[config.mk]
export PLATFORM = asap7
export DESIGN_NAME = mem_access_unit
export DESIGN_NICKNAME = d
export VERILOG_FILES = /design/src/rtl/mem_access_unit.sv
export SDC_FILE = /design/constraint.sdc
export NUM_CORES = 1
export LEC_CHECK = 0
export ABC_AREA = 1
export BUFFER_PORTS_ARGS = -buffer_cell BUFx2_ASAP7_75t_R
export CORE_MARGIN = 0.75
export CORE_UTILIZATION = 40
export CORNER = TC
export DETAILED_ROUTE_END_ITERATION = 8
export GPL_TIMING_DRIVEN = 0
export PLACE_DENSITY = 0.65
export SETUP_SLACK_MARGIN = 20.0
export SLEW_MARGIN = 10
export SYNTH_ARGS = -nofsm -noshare
export SYNTH_HDL_FRONTEND = slang
export SYNTH_SLANG_ARGS = --single-unit
[constraint.sdc]
# times in ps, capacitances in fF
create_clock -name clk_i -period 570 [get_ports clk_i]
set_clock_uncertainty 5 [all_clocks]
set_input_delay 114 -clock clk_i [delete_from_list [all_inputs] [get_ports clk_i]]
set_output_delay 114 -clock clk_i [all_outputs]
set_load 10 [all_outputs]
[src/rtl/mem_access_unit.sv]
// rtl/mem_access_unit.sv - memory stage: dmem req/ack transaction, lane alignment, load extension, writeback
// Optional feature macro: MISALIGN_TRAP_EN (misaligned half/word raises bus_err without a bus request).
module mem_access_unit #(
  parameter int TIMEOUT_CYCLES = 16
) (
  input  logic        clk_i,
  input  logic        rst_ni,
  input  logic        in_valid_i,
  output logic        in_ready_o,
  input  logic        is_load_i,
  input  logic        is_store_i,
  input  logic [2:0]  funct3_i,
  input  logic [31:0] mem_address_i,
  input  logic [31:0] store_data_i,
  input  logic [31:0] alu_result_i,
  input  logic [4:0]  rd_i,
  output logic        dmem_req_o,
  output logic        dmem_we_o,
  output logic [31:0] dmem_addr_o,
  output logic [31:0] dmem_wdata_o,
  output logic [3:0]  dmem_be_o,
  input  logic        dmem_ack_i,
  input  logic [31:0] dmem_rdata_i,
  output logic        wb_valid_o,
  output logic        wb_we_o,
  output logic [4:0]  wb_rd_o,
  output logic [31:0] wb_data_o,
  output logic        bus_err_o
);

  localparam int CW = (TIMEOUT_CYCLES > 2) ? $clog2(TIMEOUT_CYCLES) : 1;
  localparam logic [CW-1:0] CNT_LAST = CW'(TIMEOUT_CYCLES - 1);

  typedef enum logic [1:0] {IDLE, ACCESS, RESP} state_t;

  state_t      state_q;
  logic [CW-1:0] cnt_q;
  logic        req_q, we_q, wb_valid_q, wb_we_q, bus_err_q;
  logic [31:0] addr_q, wdata_q, wb_data_q;
  logic [3:0]  be_q;
  logic [4:0]  wb_rd_q;
  logic        is_load_q, byte_q, half_q, signed_q;
  logic [1:0]  lo_q;

  logic        is_byte_d, is_half_d, misalign_d;
  logic [3:0]  be_d;
  logic [31:0] wdata_d, load_data_d, byte_shift;
  logic [15:0] half_sel;

  // Undefined width codes fall through to a word access; 100/101 are loads-only.
  always_comb begin
    is_byte_d = (funct3_i == 3'b000) || (is_load_i && funct3_i == 3'b100);
    is_half_d = (funct3_i == 3'b001) || (is_load_i && funct3_i == 3'b101);
    be_d      = 4'b1111;
    wdata_d   = store_data_i;
    if (is_byte_d) begin
      be_d    = 4'b0001 << mem_address_i[1:0];
      wdata_d = {4{store_data_i[7:0]}};
    end else if (is_half_d) begin
      be_d    = 4'b0011 << {mem_address_i[1], 1'b0};
      wdata_d = {2{store_data_i[15:0]}};
    end
`ifdef MISALIGN_TRAP_EN
    misalign_d = (is_half_d && mem_address_i[0]) ||
                 (!is_byte_d && !is_half_d && (mem_address_i[1:0] != 2'b00));
`else
    misalign_d = 1'b0;
`endif
  end

  always_comb begin
    byte_shift  = dmem_rdata_i >> {lo_q, 3'b000};
    half_sel    = lo_q[1] ? dmem_rdata_i[31:16] : dmem_rdata_i[15:0];
    load_data_d = dmem_rdata_i;
    if (byte_q)
      load_data_d = signed_q ? {{24{byte_shift[7]}}, byte_shift[7:0]} : {24'b0, byte_shift[7:0]};
    else if (half_q)
      load_data_d = signed_q ? {{16{half_sel[15]}}, half_sel} : {16'b0, half_sel};
  end

  always_ff @(posedge clk_i or negedge rst_ni) begin
    if (!rst_ni) begin
      state_q    <= IDLE;
      cnt_q      <= '0;
      req_q      <= 1'b0;
      we_q       <= 1'b0;
      addr_q     <= '0;
      wdata_q    <= '0;
      be_q       <= '0;
      wb_valid_q <= 1'b0;
      wb_we_q    <= 1'b0;
      wb_rd_q    <= '0;
      wb_data_q  <= '0;
      bus_err_q  <= 1'b0;
      is_load_q  <= 1'b0;
      byte_q     <= 1'b0;
      half_q     <= 1'b0;
      signed_q   <= 1'b0;
      lo_q       <= '0;
    end else begin
      wb_valid_q <= 1'b0;
      wb_we_q    <= 1'b0;
      bus_err_q  <= 1'b0;
      case (state_q)
        IDLE: begin
          if (in_valid_i) begin
            wb_rd_q <= rd_i;
            if (is_load_i || is_store_i) begin
              if (misalign_d) begin
                wb_valid_q <= 1'b1;
                bus_err_q  <= 1'b1;
                wb_data_q  <= '0;
                state_q    <= RESP;
              end else begin
                req_q     <= 1'b1;
                we_q      <= is_store_i;
                addr_q    <= {mem_address_i[31:2], 2'b00};
                wdata_q   <= wdata_d;
                be_q      <= be_d;
                is_load_q <= is_load_i;
                byte_q    <= is_byte_d;
                half_q    <= is_half_d;
                signed_q  <= ~funct3_i[2];
                lo_q      <= mem_address_i[1:0];
                cnt_q     <= '0;
                state_q   <= ACCESS;
              end
            end else begin
              wb_valid_q <= 1'b1;
              wb_we_q    <= (rd_i != 5'd0);
              wb_data_q  <= alu_result_i;
            end
          end
        end
        ACCESS: begin
          if (dmem_ack_i) begin
            req_q      <= 1'b0;
            wb_valid_q <= 1'b1;
            wb_we_q    <= is_load_q && (wb_rd_q != 5'd0);
            wb_data_q  <= is_load_q ? load_data_d : 32'd0;
            cnt_q      <= '0;
            state_q    <= RESP;
          end else if (cnt_q == CNT_LAST) begin
            req_q      <= 1'b0;
            wb_valid_q <= 1'b1;
            bus_err_q  <= 1'b1;
            wb_data_q  <= '0;
            cnt_q      <= '0;
            state_q    <= RESP;
          end else begin
            cnt_q <= cnt_q + 1'b1;
          end
        end
        RESP:    state_q <= IDLE;
        default: state_q <= IDLE;
      endcase
    end
  end

  assign in_ready_o   = (state_q == IDLE);
  assign dmem_req_o   = req_q;
  assign dmem_we_o    = we_q;
  assign dmem_addr_o  = addr_q;
  assign dmem_wdata_o = wdata_q;
  assign dmem_be_o    = be_q;
  assign wb_valid_o   = wb_valid_q;
  assign wb_we_o      = wb_we_q;
  assign wb_rd_o      = wb_rd_q;
  assign wb_data_o    = wb_data_q;
  assign bus_err_o    = bus_err_q;

endmodule
[asap7_excerpts/config.mk]
# Excerpt of asap7/config.mk
# The design's config.mk overrides what is set with ?=.
export DONT_USE_CELLS          = *x1p*_ASAP7* *xp*_ASAP7*
export DONT_USE_CELLS          += SDF* ICG*
export MIN_ROUTING_LAYER       ?= M2
export MIN_CLK_ROUTING_LAYER   ?= M4
export MAX_ROUTING_LAYER       ?= M7
[asap7_excerpts/tech.lef]
# Excerpt of asap7/lef/asap7_tech_1x_201209.lef
LAYER M1
  TYPE ROUTING ;
  DIRECTION VERTICAL ;
  PITCH 0.036 ;
  WIDTH 0.018 ;
END M1
LAYER M2
  TYPE ROUTING ;
  DIRECTION HORIZONTAL ;
  WIDTH 0.018 ;
  PITCH 0.045 0.036 ;
END M2
LAYER M3
  TYPE ROUTING ;
  DIRECTION VERTICAL ;
  PITCH 0.036 ;
  WIDTH 0.018 ;
END M3
LAYER M4
  TYPE ROUTING ;
  DIRECTION HORIZONTAL ;
  PITCH 0.048 ;
  WIDTH 0.024 ;
END M4
LAYER M5
  TYPE ROUTING ;
  DIRECTION VERTICAL ;
  PITCH 0.048 ;
  WIDTH 0.024 ;
END M5
LAYER M6
  TYPE ROUTING ;
  DIRECTION HORIZONTAL ;
  PITCH 0.064 ;
  WIDTH 0.032 ;
END M6
LAYER M7
  TYPE ROUTING ;
  DIRECTION VERTICAL ;
  PITCH 0.064 ;
  WIDTH 0.032 ;
  TYPE ROUTING ;
  DIRECTION VERTICAL ;
END M7
# Excerpt of asap7/lef/asap7sc7p5t_28_R_1x_220121a.lef
SITE asap7sc7p5t
  CLASS CORE ;
  SIZE 0.054 BY 0.270 ;
END asap7sc7p5t
[asap7_excerpts/setRC.tcl]
# Excerpt of asap7/setRC.tcl
# kohm/um and fF/um, for estimates until the routed wires are extracted.
set_layer_rc -layer M2 -resistance 4.62311E-02 -capacitance 1.84542E-01
set_layer_rc -layer M3 -resistance 3.63251E-02 -capacitance 1.53955E-01
set_layer_rc -layer M4 -resistance 2.03083E-02 -capacitance 1.89434E-01
set_layer_rc -layer M5 -resistance 1.93005E-02 -capacitance 1.71593E-01
set_layer_rc -layer M6 -resistance 1.18619E-02 -capacitance 1.76146E-01
set_layer_rc -layer M7 -resistance 1.25311E-02 -capacitance 1.47030E-01
set_wire_rc -signal -resistance 3.23151E-02 -capacitance 1.73323E-01
set_wire_rc -clock -resistance 5.13971E-02 -capacitance 1.44549E-01
[asap7_excerpts/cells.lib]
/* An excerpt, not the whole library; the values are those that the flow read. Cells: for some kinds
   of gate, the type with the most total area after synthesis of run 1. Some cells of the worst
   setup path after synthesis of run 1 are included. Delay tables are given for some arcs of that
   path, cut to the rows and columns near its slews and loads. Further tables are examples, with
   their first few index points only. Units and nominal conditions, the same in each file, are given
   once. Everything else is left out. */
/* asap7/lib/NLDM/asap7sc7p5t_AO_RVT_TT_nldm_211120.lib.gz */
library (asap7sc7p5t_AO_RVT_TT_nldm_211120) {
  delay_model : table_lookup;
  capacitive_load_unit (1,ff);
  leakage_power_unit : "1pW";
  time_unit : "1ps";
  voltage_unit : "1V";
  nom_temperature : 25;
  nom_voltage : 0.7;
  operating_conditions (PVT_0P7V_25C) {
    process : 1;
    temperature : 25;
    voltage : 0.7;
  }
  lu_table_template (delay_template_7x7_x1) {
    variable_1 : input_net_transition;
    variable_2 : total_output_net_capacitance;
  }
  cell (AOI21x1_ASAP7_75t_R) {
    area : 0.11664;
    leakage_power () {
      value : 126.959;
    }
    pin (Y) {
      direction : output;
      function : "(!A1 * !B) + (!A2 * !B)";
      timing () {
        related_pin : "A2";
        timing_sense : negative_unate;
        timing_type : combinational;
        cell_rise (delay_template_7x7_x1) {
          index_1 ("10, 20");
          index_2 ("1.44, 2.88, 5.76");
          values ( \
            "14.4887, 20.0967, 31.2791", \
            "17.1697, 22.8172, 33.9947" \
          );
        }
      }
    }
    pin (A1) {
      direction : input;
      capacitance : 1.11252;
    }
    pin (A2) {
      direction : input;
      capacitance : 0.963289;
    }
    pin (B) {
      direction : input;
      capacitance : 1.13437;
    }
  }
}
/* asap7/lib/NLDM/asap7sc7p5t_INVBUF_RVT_TT_nldm_220122.lib.gz */
library (asap7sc7p5t_INVBUF_RVT_TT_nldm_211120) {
  lu_table_template (delay_template_7x7_x1) {
    variable_1 : input_net_transition;
    variable_2 : total_output_net_capacitance;
  }
  cell (INVx1_ASAP7_75t_R) {
    area : 0.04374;
    leakage_power () {
      value : 51.1588;
    }
    pin (Y) {
      direction : output;
      function : "!A";
      timing () {
        related_pin : "A";
        timing_sense : negative_unate;
        timing_type : combinational;
        cell_fall (delay_template_7x7_x1) {
          index_1 ("5, 10, 20");
          index_2 ("0.72, 1.44, 2.88");
          values ( \
            "6.00518, 8.39622, 13.0781", \
            "7.71302, 10.1596, 14.8368", \
            "10.1061, 13.3743, 18.4017" \
          );
        }
      }
    }
    pin (A) {
      direction : input;
      capacitance : 0.619928;
    }
  }
}
/* asap7/lib/NLDM/asap7sc7p5t_OA_RVT_TT_nldm_211120.lib.gz */
library (asap7sc7p5t_OA_RVT_TT_nldm_211120) {
  cell (OAI21x1_ASAP7_75t_R) {
    area : 0.11664;
    leakage_power () {
      value : 140.085;
    }
    pin (Y) {
      direction : output;
      function : "(!A1 * !A2) + (!B)";
    }
    pin (A1) {
      direction : input;
      capacitance : 1.1124;
    }
    pin (A2) {
      direction : input;
      capacitance : 0.952497;
    }
    pin (B) {
      direction : input;
      capacitance : 1.25069;
    }
  }
}
/* asap7/lib/NLDM/asap7sc7p5t_SEQ_RVT_TT_nldm_220123.lib */
library (asap7sc7p5t_SEQ_RVT_TT_nldm_220123) {
  power_lut_template (passive_power_template_7x1) {
    variable_1 : input_transition_time;
  }
  cell (DFFASRHQNx1_ASAP7_75t_R) {
    area : 0.37908;
    leakage_power () {
      value : 288.555;
    }
    pin (QN) {
      direction : output;
      function : "IQN";
    }
    pin (CLK) {
      direction : input;
      capacitance : 0.462899;
      internal_power () {
        when : "(!D * !RESETN * !SETN * !QN)";
        rise_power (passive_power_template_7x1) {
          index_1 ("5, 10");
          values ( \
            "0.267014, 0.264108" \
          );
        }
      }
    }
    pin (D) {
      direction : input;
      capacitance : 0.561679;
    }
    pin (RESETN) {
      direction : input;
      capacitance : 0.73979;
    }
    pin (SETN) {
      direction : input;
      capacitance : 1.07945;
    }
    ff (IQN,IQNN) {
      clear : "!SETN";
      clocked_on : "CLK";
      next_state : "!D";
      preset : "!RESETN";
    }
  }
}
/* asap7/lib/NLDM/asap7sc7p5t_SIMPLE_RVT_TT_nldm_211120.lib.gz */
library (asap7sc7p5t_SIMPLE_RVT_TT_nldm_211120) {
  lu_table_template (delay_template_7x7_x1) {
    variable_1 : input_net_transition;
    variable_2 : total_output_net_capacitance;
  }
  cell (NAND2x2_ASAP7_75t_R) {
    area : 0.1458;
    pin (Y) {
      direction : output;
      function : "(!A) + (!B)";
      timing () {
        related_pin : "B";
        timing_sense : negative_unate;
        timing_type : combinational;
        cell_rise (delay_template_7x7_x1) {
          index_1 ("10, 20");
          index_2 ("5.76, 11.52");
          values ( \
            "19.2224, 30.8196", \
            "22.8014, 34.3481" \
          );
        }
      }
    }
    pin (A) {
      direction : input;
      capacitance : 1.92205;
    }
    pin (B) {
      direction : input;
      capacitance : 2.03952;
    }
  }
  cell (NOR3x1_ASAP7_75t_R) {
    area : 0.16038;
    leakage_power () {
      value : 93.686;
    }
    pin (Y) {
      direction : output;
      function : "(!A * !B * !C)";
    }
    pin (A) {
      direction : input;
      capacitance : 1.31584;
    }
    pin (B) {
      direction : input;
      capacitance : 1.27821;
    }
    pin (C) {
      direction : input;
      capacitance : 1.2352;
    }
  }
  cell (OR2x2_ASAP7_75t_R) {
    area : 0.08748;
    pin (Y) {
      direction : output;
      function : "(A) + (B)";
      timing () {
        related_pin : "B";
        timing_sense : positive_unate;
        timing_type : combinational;
        cell_fall (delay_template_7x7_x1) {
          index_1 ("20, 40, 80");
          index_2 ("1.44, 2.88, 5.76");
          values ( \
            "27.3217, 30.7461, 36.4453", \
            "33.2661, 36.7419, 42.4701", \
            "41.655, 45.286, 51.1951" \
          );
        }
      }
    }
    pin (A) {
      direction : input;
      capacitance : 0.506717;
    }
    pin (B) {
      direction : input;
      capacitance : 0.520764;
    }
  }
}
After elaboration in Yosys (flattened, before gate mapping)
Cells that the tools add are included.
- bits in registers: 120
- input bits: 142
- output and inout port bits: 111
- logic and storage cells: 89
- add/subtract/negate cells: 1
- equal/unequal tests: 9
- shifts and indexed selects: 3
- mux-type cells: 41
- bitwise operators: 1
- reduce and logical (&&, ||, !) cells: 17
- operator list (operator ; count):
    32-bit two-way mux ; 11
    32-bit one-hot mux with 2 select lines ; 1
    32-bit by 5-bit right shift with 8-bit output ; 1
    4-bit two-way mux ; 6
    16-bit two-way mux ; 1
    1-bit two-way mux ; 13
    5-bit nonzero test ; 2
    3-bit AND reduction ; 3
    2-bit two-way mux ; 4
    4-bit one-hot mux with 2 select lines ; 1
    4-bit AND reduction ; 2
    3-bit equality test (second input constant) ; 2
    1-bit one-hot mux with 2 select lines ; 3
    4-bit by 1-bit adder with 4-bit output (second input constant) ; 1
    4-bit equality test (second input constant) ; 1
    2-bit inequality test (second input constant) ; 2
    2-bit one-hot mux with 2 select lines ; 1
    1-bit by 2-bit << shifter with 4-bit output (first input constant) ; 1
    2-bit by 2-bit << shifter with 4-bit output (first input constant) ; 1
    3-bit by 1-bit equality test with 1-bit output (second input constant) ; 1
    1-bit logical AND ; 3
    3-bit logical NOT ; 1
    1-bit logical OR ; 3
    3-bit inequality test (second input constant) ; 1
    6 further kinds ; 6

Longest topological paths before layout
Gate-level depths: netlist of run 1.
- depth after elaboration: 7
- gate-level depth with buffers: 9
- gate-level depth less buffers: 7

Least setup slack after synthesis of run 1
Ideal clock, no wire load.
- kind: input to register
- from: input port is_load_i
- to: register wdata_q[10] (netlist: dmem_wdata_o[10])
- setup time: 27.8 ps
- arrival: 277.5 ps
- data required time: 537.2 ps
- path slack: 259.8 ps
- stages: 8
- path buffers: 1
- path through: INVx1 AOI21x1 INVx2 OR2x2 BUFx6f NAND2x2 NAND2x1 AOI22x1
- cells in the longest elaborated chain, start to end: 3
- elaborated cells on any way between the ends: 5
- classes of those cells: mux (1); reduce/logical (4)
- ends and longest elaborated chain (element ; RTL line ; source):
    start: declaration ; 10 ; input logic is_load_i,
    1-bit logical AND ; 52 ; is_byte_d = (funct3_i == 3'b000) || (is_load_i && funct3_i == 3'b100);
    1-bit logical OR ; 52 ;
    32-bit two-way mux ; 56 ; if (is_byte_d) begin
    end signal: assignment ; 118 ; wdata_q <= wdata_d;
    end: declaration ; 39 ; logic [31:0] addr_q, wdata_q, wb_data_q;
Parallel ways exist; a longest one is shown, timed or not.
A chain may end at the register's enable or synchronous reset.

Worst setup path after layout of run 1
- from: register state_q[1]
- to: output port in_ready_o
- cells in the longest elaborated chain, start to end: 1
- ends and longest elaborated chain (element ; RTL line ; source):
    start: declaration ; 36 ; state_t state_q;
    start signal: assignment ; 83 ; state_q <= IDLE;
    start signal: assignment ; 113 ; state_q <= RESP;
    start signal: assignment ; 126 ; state_q <= ACCESS;
    2-bit logical NOT ; 160 ; assign in_ready_o = (state_q == IDLE);
    end: declaration ; 9 ; output logic in_ready_o,
No other way between the ends.

Cells and area after synthesis of run 1, for the excerpt's cell types
- instances and area (cell type ; count ; total area (sq um)):
    DFFASRHQNx1 ; 120 ; 45.490
    AOI21x1 ; 92 ; 10.731
    INVx1 ; 131 ; 5.730
    NOR3x1 ; 32 ; 5.132
    OAI21x1 ; 44 ; 5.132
    NAND2x2 ; 2 ; 0.292
    OR2x2 ; 3 ; 0.262
    other types (24) ; 393 ; 36.640
    total ; 817 ; 109.408

Cell delays on the worst setup path before layout of run 1
Ideal clock, no wire load.
- kind: input to register
- arrival at the input port: 114.0 ps
- arcs (cell type ; pins ; transitions ; input slew (ps) ; load (fF) ; cell delay (ps) ; output arrival (ps)):
    INVx1 ; A to Y ; rise to fall ; 0.0 ; 1.50 ; 6.8 ; 120.8
    AOI21x1 ; A2 to Y ; fall to rise ; 11.2 ; 3.40 ; 22.4 ; 143.3
    INVx2 ; A to Y ; rise to fall ; 36.2 ; 4.21 ; 19.5 ; 162.8
    OR2x2 ; B to Y ; fall to fall ; 22.0 ; 1.20 ; 27.3 ; 190.1
    BUFx6f ; A to Y ; fall to fall ; 10.5 ; 9.96 ; 22.9 ; 213.0
    NAND2x2 ; B to Y ; fall to rise ; 16.0 ; 8.48 ; 26.8 ; 239.8
    NAND2x1 ; B to Y ; rise to fall ; 44.5 ; 2.11 ; 20.4 ; 260.2
    AOI22x1 ; A1 to Y ; fall to rise ; 24.4 ; 0.56 ; 17.2 ; 277.5
- arrival: 277.5 ps
- data required time: 537.2 ps
- path slack: 259.8 ps

==> results of run 1 <==
-- per-stage QoR --
step	std cells	power, uW	cell area [um2]	hold slack, ps
detailed placement	1311	1320	137	53.0
CTS	1343	1590	143	35.0
floorplan	937	1140	115	51.4
global placement	1309	1310	136	54.1
finish	1343	1590	143	31.7
global route	1343	1640	143	30.1
-- worst register-to-register path: stages, from the launching register on --
cell         delay [ps]
DFFASRHQNx1          79
AND3x1               42
AND3x1               29
BUFx3                29
BUFx2                53
NOR3x1               33
AOI21x1              17
-- power by group --
group	internal, uW	leakage, uW	switching (uW)
registers	371	0.0212	42.7
logic	261	0.0700	633
clock network	147	0.00737	133
total	778	0.0985	809
-- cell usage after synthesis, drive strengths merged --
cell type,count
TIELO,1
BUF,59
NOR3,32
OR4,1
OR2,3
AOI21,92
AO21,70
OA21,38
NAND2,51
OAI22,7
AO22,2
TIEHI,1
OR3,10
DFFASRHQN,120
AND5,1
NOR2,42
OR5,1
NAND3,1
AND3,36
AOI22,25
AND2,43
OAI21,44
INV,137
-- per-layer routing --
layer,GRT usage,vias to the layer above,wire (um)
M2,0.246,4789,1080
M5,0.0288,2,121
M1,-,3323,-
M7,0,-,0
M4,0.0498,137,332
M3,0.197,584,1250
M6,0,0,0
-- state kept, by name (all words and copies together) (netlist names), 2 cells and up --
| name | count |
|---|---|
| cnt_q | 4 |
| dmem_addr_o | 30 |
| dmem_be_o | 4 |
| dmem_wdata_o | 32 |
| lo_q | 2 |
| state_q | 2 |
| wb_data_o | 32 |
| wb_rd_o | 5 |
-- logic make-up after synthesis --
kind of cell	Yosys count
buffers and inverters	196
other	2
DFF	120
AOI/OAI and AO/OA	278
and+or+nand+nor	221
-- worst paths after layout --
| check | to |
|---|---|
| max | in_ready_o |
| min | dmem_addr_o[14] |
| max reg2reg | wb_data_o[14] |
| min reg2reg | dmem_wdata_o[29] |
| max in group asynchronous | wb_data_o[14] |
| min in group clk_i | dmem_wdata_o[26] |
-- placed cells by master, fill, tap and decap left out, types with 4 or more instances in the layout --
master / count
BUFx2: 287
INVx1: 131
DFFASRHQNx1: 120
TIEHIx1: 120
AOI21x1: 92
AO21x1: 70
NAND2x1: 49
OAI21x1: 44
AND2x2: 42
NOR2x1: 42
OA21x2: 38
AND3x1: 36
NOR3x1: 32
AOI22x1: 25
BUFx10: 17
BUFx3: 15
OR3x1: 10
OAI22x1: 7
BUFx6f: 5
INVx2: 4
-- final cells by class --
cell class	instances	share of cell area
Sequential cell	120	0.317
Timing Repair Buffer	252	0.133
Buffer	59	0.0344
Multi-Input combinational cell	499	0.368
Inverter	137	0.0427
Tie cell	122	0.0372
Tap cell	122	0.0248
Clock inverter	14	0.0169
Clock buffer	18	0.0249
==> results.txt, run 1 <==
----------------------------------------------------
[Run status]
  Status ... completed

[GRT]
  Leftover overflow at the end of global routing ... 0
  First-pass GRT wire length ... about 4300 um
  Overall routing resource usage ... 0.105
  Via count of the first global-routing pass ... approximately 8,400
  Largest net degree at the start of global routing ... 50

[Synth]
  Sequential-to-total area share from yosys stat ... 0.416
  Number of storage elements in the synthesis netlist ... 120
  Post-synthesis compound-gate area fraction ... 0.281
  Share of the synthesized netlist area taken by xor and xnor gates ... 0
  Top cell type's share of synthesized area ... 0.416
  Gate count after technology mapping ... 817
  Combinational family with the most area after synthesis ... compound AO/OA/AOI/OAI gates
  Number of different library cells in the post-synthesis netlist ... 31
  Cell taking the most area after synthesis ... DFFASRHQNx1
  Simple-gate share of the synthesized area ... 0.201
  Netlist area before placement ... 109 um2
  Top cells by area, synth ... DFFASRHQNx1, AOI21x1, AO21x1
  Avg Synthesized Cell Area ... 0.134 um2
  Adder-Cell Fraction of Synth Area ... 0
  Yosys warnings ... 1

[Worst setup path]
  Crit path capture type ... output pin
  Crit-path slowest cell ... DFFASRHQNx1
  Series of cell instances along the critical path ... AND2x2 > BUFx2 > BUFx2
  Reg2Reg Setup Slack ... roughly 260 ps
  Depth of the worst register-to-register path ... 6
  Worst EP required ... between 400 and 500 ps
  Stage delay of the slowest cell on the critical path ... around 79 ps
  CP dominant cell by count ... BUFx2
  Number of gates on the worst path with buffers counted ... 3
  Crit Path Class ... register to output pin
  Launch point of the worst path ... state_q[1]
  Data arrival time of the worst path ... approximately 300 ps
  Worst R2R Start ... state_q[1]
  Largest fanout on the critical path ... 10
  CP top delay family ... buffers and inverters
  Worst Path Buf+Inv ... 2
  Critical Path Source Type ... register

[Placed design]
  Pre-CTS setup slack ... between 200 and 250 ps
  Dpl hpwl ... about 2200 um
  Port buffer count ... 250
  Final RePlAce weighted congestion ... between 0.5 and 0.6

[Clock tree]
  Number of gates resized after cts ... 0
  Clock transition at the registers of the reported paths ... ~19 ps
  Later-pin clock latency in the skew report ... roughly 85 ps
  CTS tree ... done
  Hold bufs inserted after CTS ... 0
  Number of CTS-inserted buffers ... 17
  Number of H-tree levels ... 4
  Post CTS Setup Buffer Count ... 0
  Clk Tree Root Cell ... BUFx4
  Clock Path Buffers ... 2
  Clock tree sinks ... 120

[Detailed routing]
  Total number of vias ... 8,835
  Post-route antenna net violation count ... 0
  Detailed-route wire length ... ~2800 um
  Via count normalized by instance count ... ~6.6
  Routed length per instance ... ~2.1 um
  Iter 0 DRT Violations ... between 100 and 150
  Remaining DRCs ... 0
  1st-pass router iterations ... 4

[Pwr]
  Total power per unit cell area ... ~11,000 nW/um2
  Leakage component of the power ... 0.0985 uW
  Maximum resistive drop on vdd ... 4750 uV

[Worst hold path]
  Type of the tightest min-delay check ... input port to asynchronous set/reset pin

[STA]
  Setup slack of the critical path after layout ... 154 ps
  Max-slew headroom ... 0.704
  Clock period minus worst slack ... 416 ps
  Count of final max-slew check failures ... 0
  Number of hold violations in the final report ... 0
  Setup violations, final ... 0
  Post-Route Setup TNS ... 0 ps
  Portion of the clock cycle consumed by the worst path in the final layout ... 0.730
  Setup repair after global routing missed its margin ... no
  Max Freq ... approximately 2400 MHz
  Worst Max-Slew Pin Slew ... 94.8 ps

[Die]
  Row Count ... a little over 60
  Die X ... 18.0 um
  Die outline area ... 325 um2
  Count of pins on the block boundary ... about 250
  Die Height ... 18.0 um
  Effective utilization at floorplan ... 0.402
  Area of the core ... 272 um2

[Cells and area]
  Area Growth Syn to Fin ... 31.0%
  Total area of sequential cells ... ~45 um2
  ANT cells ... 0
  Nets ... 1,350
  Fillcell total ... 1,595
  Multi-input gate area in the final layout ... roughly 53 um2
  Fraction of final layout cells with drive strength greater than 1 ... 0.356
  Final standard cell utilization of the core ... 0.527

[Run]
  Max cap viols ... 0

----------------------------------------------------
(Power assumes the default switching activity.)
==> run 2, diff against run 1 <==
--- a/config.mk
+++ b/config.mk
@@ -12,7 +12,7 @@
 export CORNER = TC
 export DETAILED_ROUTE_END_ITERATION = 8
 export GPL_TIMING_DRIVEN = 0
-export PLACE_DENSITY = 0.65
+export PLACE_DENSITY = 0.68
 export SETUP_SLACK_MARGIN = 20.0
 export SLEW_MARGIN = 10
 export SYNTH_ARGS = -nofsm -noshare
==> constraint.sdc (replaced) <==
# times in ps, capacitances in fF
create_clock -name clk_i -period 350 [get_ports clk_i]
set_clock_uncertainty 5 [all_clocks]
set_input_delay 70 -clock clk_i [delete_from_list [all_inputs] [get_ports clk_i]]
set_output_delay 70 -clock clk_i [all_outputs]
set_load 10 [all_outputs]
==> run 2 against run 1 <==
Against the previous run:
- setup slack worse by 120 ps
- sequential share of layout area is 0.27 points lower
- combinational power is 64% higher
- die area stayed put
- largest power group unchanged
==> results.txt, run 2 (same netlist as run 1, synthesis figures left out) <==
----------------------------------------------------
[Run status]
  Status ... completed (unchanged)

[Worst setup path]
  Worst EP required ... 275 ps (was 451 ps)
  Data arrival time of the worst path ... 245 ps (was 297 ps)
  Worst Path Buf+Inv ... 2 (unchanged)
  Crit Path Class ... register to output pin (unchanged)
  Stage delay of the slowest cell on the critical path ... 69 ps (was 79 ps)
  Series of cell instances along the critical path ... AND2x4 > BUFx3 > BUFx4f (was AND2x2 > BUFx2 > BUFx2)
  Depth of the worst register-to-register path ... 9 (was 6)
  Critical Path Source Type ... register (unchanged)
  Number of gates on the worst path with buffers counted ... 3 (unchanged)
  Crit path capture type ... output pin (unchanged)
  Largest fanout on the critical path ... 10 (unchanged)
  Crit-path slowest cell ... DFFASRHQNx1 (unchanged)
  CP top delay family ... flip-flops (was buffers and inverters)

[Detailed routing]
  Post-route antenna net violation count ... 0 (unchanged)
  Detailed-route wire length ... 2810 um (was 2790 um)
  M2 layer wirelength in the final routing ... 1050 um (was 1080 um)
  Total number of vias ... 8,862 (was 8,835)
  Routed M3 length ... 1300 um (was 1250 um)
  Routed length per instance ... 2.07 um (was 2.08 um)
  1st-pass router iterations ... 4 (unchanged)
  Remaining DRCs ... 0 (unchanged)
  Via count normalized by instance count ... 6.52 (was 6.58)
  Iter 0 DRT Violations ... 178 (was 128)
  M4 wire length ... 355 um (was 332 um)

[STA]
  Portion of the clock cycle consumed by the worst path in the final layout ... 0.913
  Max Freq ... approximately 3100 MHz
  Clock period minus worst slack ... approximately 320 ps
  Post-Route Setup TNS ... 0 ps (unchanged)
  Number of hold violations in the final report ... 0 (unchanged)
  Count of final max-slew check failures ... 0 (unchanged)
  Setup violations, final ... 0 (unchanged)
  Max-slew headroom ... 0.572 (was 0.704)
  Worst Max-Slew Pin Slew ... 137 ps (was 94.8 ps)
  Setup repair after global routing missed its margin ... no (unchanged)
  Setup slack of the critical path after layout ... 30.3 ps (was 154 ps)

[Worst hold path]
  Type of the tightest min-delay check ... input port to register (was input port to asynchronous set/reset pin)
  Cell depth of the worst hold path ... 3

[GRT]
  M3 track utilization from global routing ... 0.202 (was 0.197)
  Largest net degree at the start of global routing ... 45 (was 50)
  M4 usage ... 0.0517 (was 0.0498)
  Via count of the first global-routing pass ... 8,441 (was 8,433)
  First-pass GRT wire length ... 4290 um (was 4300 um)
  Leftover overflow at the end of global routing ... 0 (unchanged)
  GR Layer Usage M2 ... 0.238 (was 0.246)
  Overall routing resource usage ... 0.105 (about the same)
  Layer with the highest usage after global routing ... M2 (unchanged)

[Clock tree]
  Later-pin clock latency in the skew report ... 83 ps (was 85 ps)
  Clock Path Buffers ... 2 (unchanged)
  CTS tree ... done (unchanged)
  Number of CTS-inserted buffers ... 17 (unchanged)
  Clk Tree Root Cell ... BUFx4 (unchanged)
  Number of H-tree levels ... 4 (unchanged)
  Clock transition at the registers of the reported paths ... 17 ps (was 19 ps)
  Clock tree sinks ... 120 (unchanged)

[Cells and area]
  ANT cells ... 0 (unchanged)
  Summed area of non-filler cells in the final layout ... 145 um2 (was 143 um2)
  Area Growth Syn to Fin ... 32.1% (was 31.0%)
  Nets ... 1,366 (was 1,350)
  Fraction of final layout cells with drive strength greater than 1 ... 0.365 (was 0.356)
  Final standard cell count with taps included and fillers excluded ... 1,359 (was 1,343)
  Commonest non-fill, non-tap cells in the layout ... BUFx2, INVx1, DFFASRHQNx1, TIEHIx1, AOI21x1 (unchanged)
  Commonest non-fill, non-tap cell in the layout ... BUFx2 (unchanged)

[Run]
  Max cap viols ... 0 (unchanged)

[Placed design]
  Final RePlAce weighted congestion ... 0.561 (was 0.559)
  Pre-CTS setup slack ... 27.2 ps (was 208 ps)
  Total placed cells including tap cells ... 1,311 (unchanged)
  Area after DPL ... 137 um2 (about the same)
  Port buffer count ... 250 (unchanged)
  Dpl hpwl ... 2230 um (was 2200 um)

[Pwr]
  Clock network fraction of total power ... 0.175 (was 0.176)
  Sequential group share of total power ... 0.260 (was 0.261)
  Internal Dissipation ... 1270 uW (was 778 uW)
  Combinational cell fraction of total power ... 0.565 (was 0.563)
  Proportion of total power due to net switching ... 0.509 (was 0.510)
  Leakage component of the power ... 0.0998 uW (was 0.0985 uW)
  Maximum resistive drop on vdd ... 7280 uV (was 4750 uV)
  Sw power ... 1320 uW (was 809 uW)
  Total power per unit cell area ... 17,900 nW/um2 (was 11,100 nW/um2)

[Die]
  Die outline area ... 325 um2 (unchanged)
  Area of the core ... 272 um2 (unchanged)
  Effective utilization at floorplan ... 0.402 (unchanged)
  Die Height ... 18.0 um (unchanged)
  Row Count ... 61 (unchanged)
  Die X ... 18.0 um (unchanged)
  Count of pins on the block boundary ... 253 (unchanged)

----------------------------------------------------
-- run 2: worst paths after layout --
| path | slack (ps) | endpoint | start |
|---|---|---|---|
| setup / recovery | 30 | in_ready_o | state_q[1] |
| hold / removal | 3 | dmem_wdata_o[30] | store_data_i[14] |
| setup reg to reg | 37 | wb_data_o[15] | state_q[0] |
| hold reg to reg | 53 | dmem_wdata_o[13] | dmem_wdata_o[13] |
| max in group asynchronous | 185 | lo_q[1] | rst_ni |
| min in group asynchronous | 5 | wb_data_o[8] | rst_ni |
-- run 2: power groups by stage --
| stage | Combinational (uW) | Clock, uW | Sequential [uW] |
|---|---|---|---|
| after CTS | 1470 | 458 | 674 |
| after global routing | 1520 | 472 | 680 |
| final | 1470 | 454 | 673 |
| after global placement | 1450 | 0 | 683 |
| after detailed placement | 1460 | 0 | 682 |
| after floorplan | 1180 | 0 | 673 |
-- run 2: timing repair --
item	4_1_cts	5_1_grt
hold buffers	4	8
pin swaps	0	1
resized for setup	3	1
setup buffers	1	3
setup endpoints to repair	1	1
endpoints found under the hold margin	7	8
-- run 2: per-stage QoR --
step	utilization	hold WS [ps]	total power, uW
2_1_floorplan	-	43.8	1850
3_3_place_gp	0.501	53.7	2130
3_5_place_dp	0.504	53.0	2140
4_1_cts	0.528	0.0986	2600
5_1_grt	0.531	0.0987	2670
6_report	0.531	3.28	2590
-- run 2: per-layer routing --
metal	vias up	part of all wire
M1	3355	-
M2	4785	0.37
M3	591	0.46
M4	129	0.13
M5	2	0.037
M6	0	0
M7	-	0
-- run 2: cell type report --
type / instances / area (um2)
inverters: 137 / 6.12
clock buffers: 18 / 3.54
flip-flops and latches: 120 / 45.5
well taps: 122 / 3.56
plain buffers: 59 / 4.94
repair buffers: 268 / 20.3
multi-input cells: 499 / 52.8
clock inverters: 14 / 2.46
tie cells: 122 / 5.34
fillers: 1531 / 128
-- run 2: worst reg2reg max path: stages, from the launching register on --
cell         delay [ps]
DFFASRHQNx1          64
BUFx3                26
INVx1                18
NAND2x2              27
OR3x1                38
BUFx6f               27
INVx3                22
BUFx6f               31
OAI21x1              19
AOI21x1              15
==> run 3, diff against run 2 <==
--- a/config.mk
+++ b/config.mk
@@ -6,13 +6,12 @@
 export NUM_CORES = 1
 export LEC_CHECK = 0
 export ABC_AREA = 1
-export BUFFER_PORTS_ARGS = -buffer_cell BUFx2_ASAP7_75t_R
 export CORE_MARGIN = 0.75
 export CORE_UTILIZATION = 40
 export CORNER = TC
 export DETAILED_ROUTE_END_ITERATION = 8
+export DONT_BUFFER_PORTS = 1
 export GPL_TIMING_DRIVEN = 0
-export PLACE_DENSITY = 0.68
 export SETUP_SLACK_MARGIN = 20.0
 export SLEW_MARGIN = 10
 export SYNTH_ARGS = -nofsm -noshare
==> run 3 against run 2 <==
Against the previous run:
- flip-flop and latch count stayed put
- largest power group unchanged
- design area is 8.3% lower
- final cell count is 11% lower
- clock-buffer cell count is 2 higher
- clock power is 4% lower
- first-iteration DRC count is 25% lower
- critical path type unchanged
- setup slack better by 4.6 ps
- critical path depth is 1 lower
==> results.txt, run 3 (same netlist as run 1, synthesis figures left out) <==
----------------------------------------------------
[Worst hold path]
  Type of the tightest min-delay check ... input port to register (unchanged)
  Worst hold endpoint ... wb_data_o[5] (was dmem_wdata_o[30])
  Min-delay src ... dmem_rdata_i[5] (was store_data_i[14])
  Cell depth of the worst hold path ... 4 (was 3)

[Worst setup path]
  Crit Path Class ... register to output pin (unchanged)
  Worst EP required ... 275 ps (about the same)
  Endpoint of the worst-slack reg-to-reg timing path ... wb_data_o[31] (was wb_data_o[15])
  Largest fanout on the critical path ... 10 (unchanged)
  Depth of the worst register-to-register path ... 7 (was 9)
  Worst R2R Start ... state_q[1] (was state_q[0])
  Critical Path Source Type ... register (unchanged)
  Data arrival time of the worst path ... 240 ps (was 245 ps)
  Crit path capture type ... output pin (unchanged)
  Reg2Reg Setup Slack ... 40 ps (was 37 ps)

[Die]
  Effective utilization at floorplan ... 0.402 (unchanged)
  Area of the core ... 272 um2 (unchanged)
  Count of pins on the block boundary ... 253 (unchanged)
  Die outline area ... 325 um2 (unchanged)
  Row Count ... 61 (unchanged)
  Die X ... 18.0 um (unchanged)
  Die Height ... 18.0 um (unchanged)

[STA]
  Clock period minus worst slack ... 315 ps (was 320 ps)
  Number of hold violations in the final report ... 0 (unchanged)
  Worst Max-Slew Pin Slew ... 119 ps (was 137 ps)
  Setup violations, final ... 0 (unchanged)
  Setup slack of the critical path after layout ... 34.9 ps (was 30.3 ps)
  Post-Route Setup TNS ... 0 ps (unchanged)
  Count of final max-slew check failures ... 0 (unchanged)
  Portion of the clock cycle consumed by the worst path in the final layout ... 0.900 (was 0.913)
  Max-slew headroom ... 0.629 (was 0.572)
  Max Freq ... 3170 MHz (was 3130 MHz)
  Worst hold-check slack ... 4.21 ps (was 3.28 ps)
  Setup repair after global routing missed its margin ... no (unchanged)

[Clock tree]
  Clock Path Buffers ... 2 (unchanged)
  Number of CTS-inserted buffers ... 17 (unchanged)
  Later-pin clock latency in the skew report ... 84 ps (was 83 ps)
  Clock transition at the registers of the reported paths ... 15 ps (was 17 ps)
  Clk Tree Root Cell ... BUFx4 (unchanged)
  CTS tree ... done (unchanged)
  Number of H-tree levels ... 4 (unchanged)
  Clock tree sinks ... 120 (unchanged)

[Placed design]
  Dpl hpwl ... 2140 um (was 2230 um)
  Final RePlAce weighted congestion ... 0.573 (was 0.561)
  Total placed cells including tap cells ... 1,059 (was 1,311)
  Port buffer count ... 0 (was 250)
  Pre-CTS setup slack ... 44.2 ps (was 27.2 ps)

[Detailed routing]
  M2 layer wirelength in the final routing ... 1020 um (was 1050 um)
  Routed M3 length ... 1340 um (was 1300 um)
  Via count normalized by instance count ... 6.85 (was 6.52)
  Remaining DRCs ... 0 (unchanged)
  Routed length per instance ... 2.35 um (was 2.07 um)
  M4 wire length ... 361 um (was 355 um)
  1st-pass router iterations ... 4 (unchanged)
  Iter 0 DRT Violations ... 134 (was 178)
  Detailed-route wire length ... 2850 um (was 2810 um)
  Post-route antenna net violation count ... 0 (unchanged)
  Total number of vias ... 8,284 (was 8,862)

[GRT]
  Via count of the first global-routing pass ... 8,004 (was 8,441)
  Largest net degree at the start of global routing ... 121 (was 45)
  Overall routing resource usage ... 0.106 (was 0.105)
  First-pass GRT wire length ... 4280 um (was 4290 um)
  Leftover overflow at the end of global routing ... 0 (unchanged)

[Run]
  Max cap viols ... 0 (unchanged)

[Cells and area]
  Commonest non-fill, non-tap cells in the layout ... BUFx2, INVx1, DFFASRHQNx1, TIEHIx1, AOI21x1 (unchanged)
  Fraction of final layout cells with drive strength greater than 1 ... 0.277 (was 0.365)
  Final standard cell count with taps included and fillers excluded ... 1,209 (was 1,359)
  Fillcell total ... 1,517 (was 1,531)
  Nets ... 1,216 (was 1,366)
  ANT cells ... 0 (unchanged)
  Commonest non-fill, non-tap cell in the layout ... BUFx2 (unchanged)
  Area Growth Syn to Fin ... 21.1% (was 32.1%)

[Pwr]
  Total power per unit cell area ... 18,300 nW/um2 (was 17,900 nW/um2)
  Maximum resistive drop on vdd ... 6910 uV (was 7280 uV)
  Leakage component of the power ... 0.0883 uW (was 0.0998 uW)

[Run status]
  Status ... completed (unchanged)

----------------------------------------------------
-- run 3: final cells by class --
type / instances / area, um2 / share of cell area
tie: 122 / 5.34 / 0.0403
clock buffer: 20 / 3.89 / 0.0294
tap: 122 / 3.56 / 0.0268
sequential: 120 / 45.5 / 0.343
clock inverter: 12 / 1.33 / 0.0100
timing repair buffer: 118 / 9.08 / 0.0685
buffer: 59 / 4.94 / 0.0373
inverter: 137 / 6.12 / 0.0462
multi-input combinational: 499 / 52.8 / 0.398
-- run 3: report_power, final --
part | internal (uW) | switching [uW]
sequential | 605 | 69.4
combinational | 313 | 996
clock | 246 | 192
-- run 3: worst max-delay path by stage --
stage                               end  slack (ps)  cells past startpoint        from
after global placement    wb_data_o[19]          44                      6  state_q[1]
final                        in_ready_o          35                      2  state_q[1]
after floorplan           wb_data_o[13]          75                      6  state_q[1]
after CTS                    in_ready_o          34                      2  state_q[0]
after global routing         in_ready_o          25                      2  state_q[0]
after detailed placement  wb_data_o[30]          44                      6  state_q[1]
-- run 3: routing by layer --
metal	track usage	up-vias	share of wire
M5	0.0336	2	0.046
M6	0	0	0
M7	0	-	0
M2	0.224	4495	0.36
M4	0.0578	150	0.13
M1	-	3055	-
M3	0.210	582	0.47
-- run 3: critical path: stages (launching register included) --
cell         delay [ps]
DFFASRHQNx1          65
AND2x2               41
BUFx3                45
-- run 3: metrics by stage --
stage | utilization | power [uW] | instance area (um2)
floorplan | - | 1850 | 115
global placement | 0.434 | 1940 | 118
detailed placement | 0.434 | 1950 | 118
CTS | 0.481 | 2430 | 131
global route | 0.487 | 2500 | 133
finish | 0.487 | 2420 | 133
-- run 3: timing repair --
action,CTS,global route
setup buffers,1,0
hold buffers,100,16
endpoints found under the setup margin,1,0
endpoints found under the hold margin,205,50
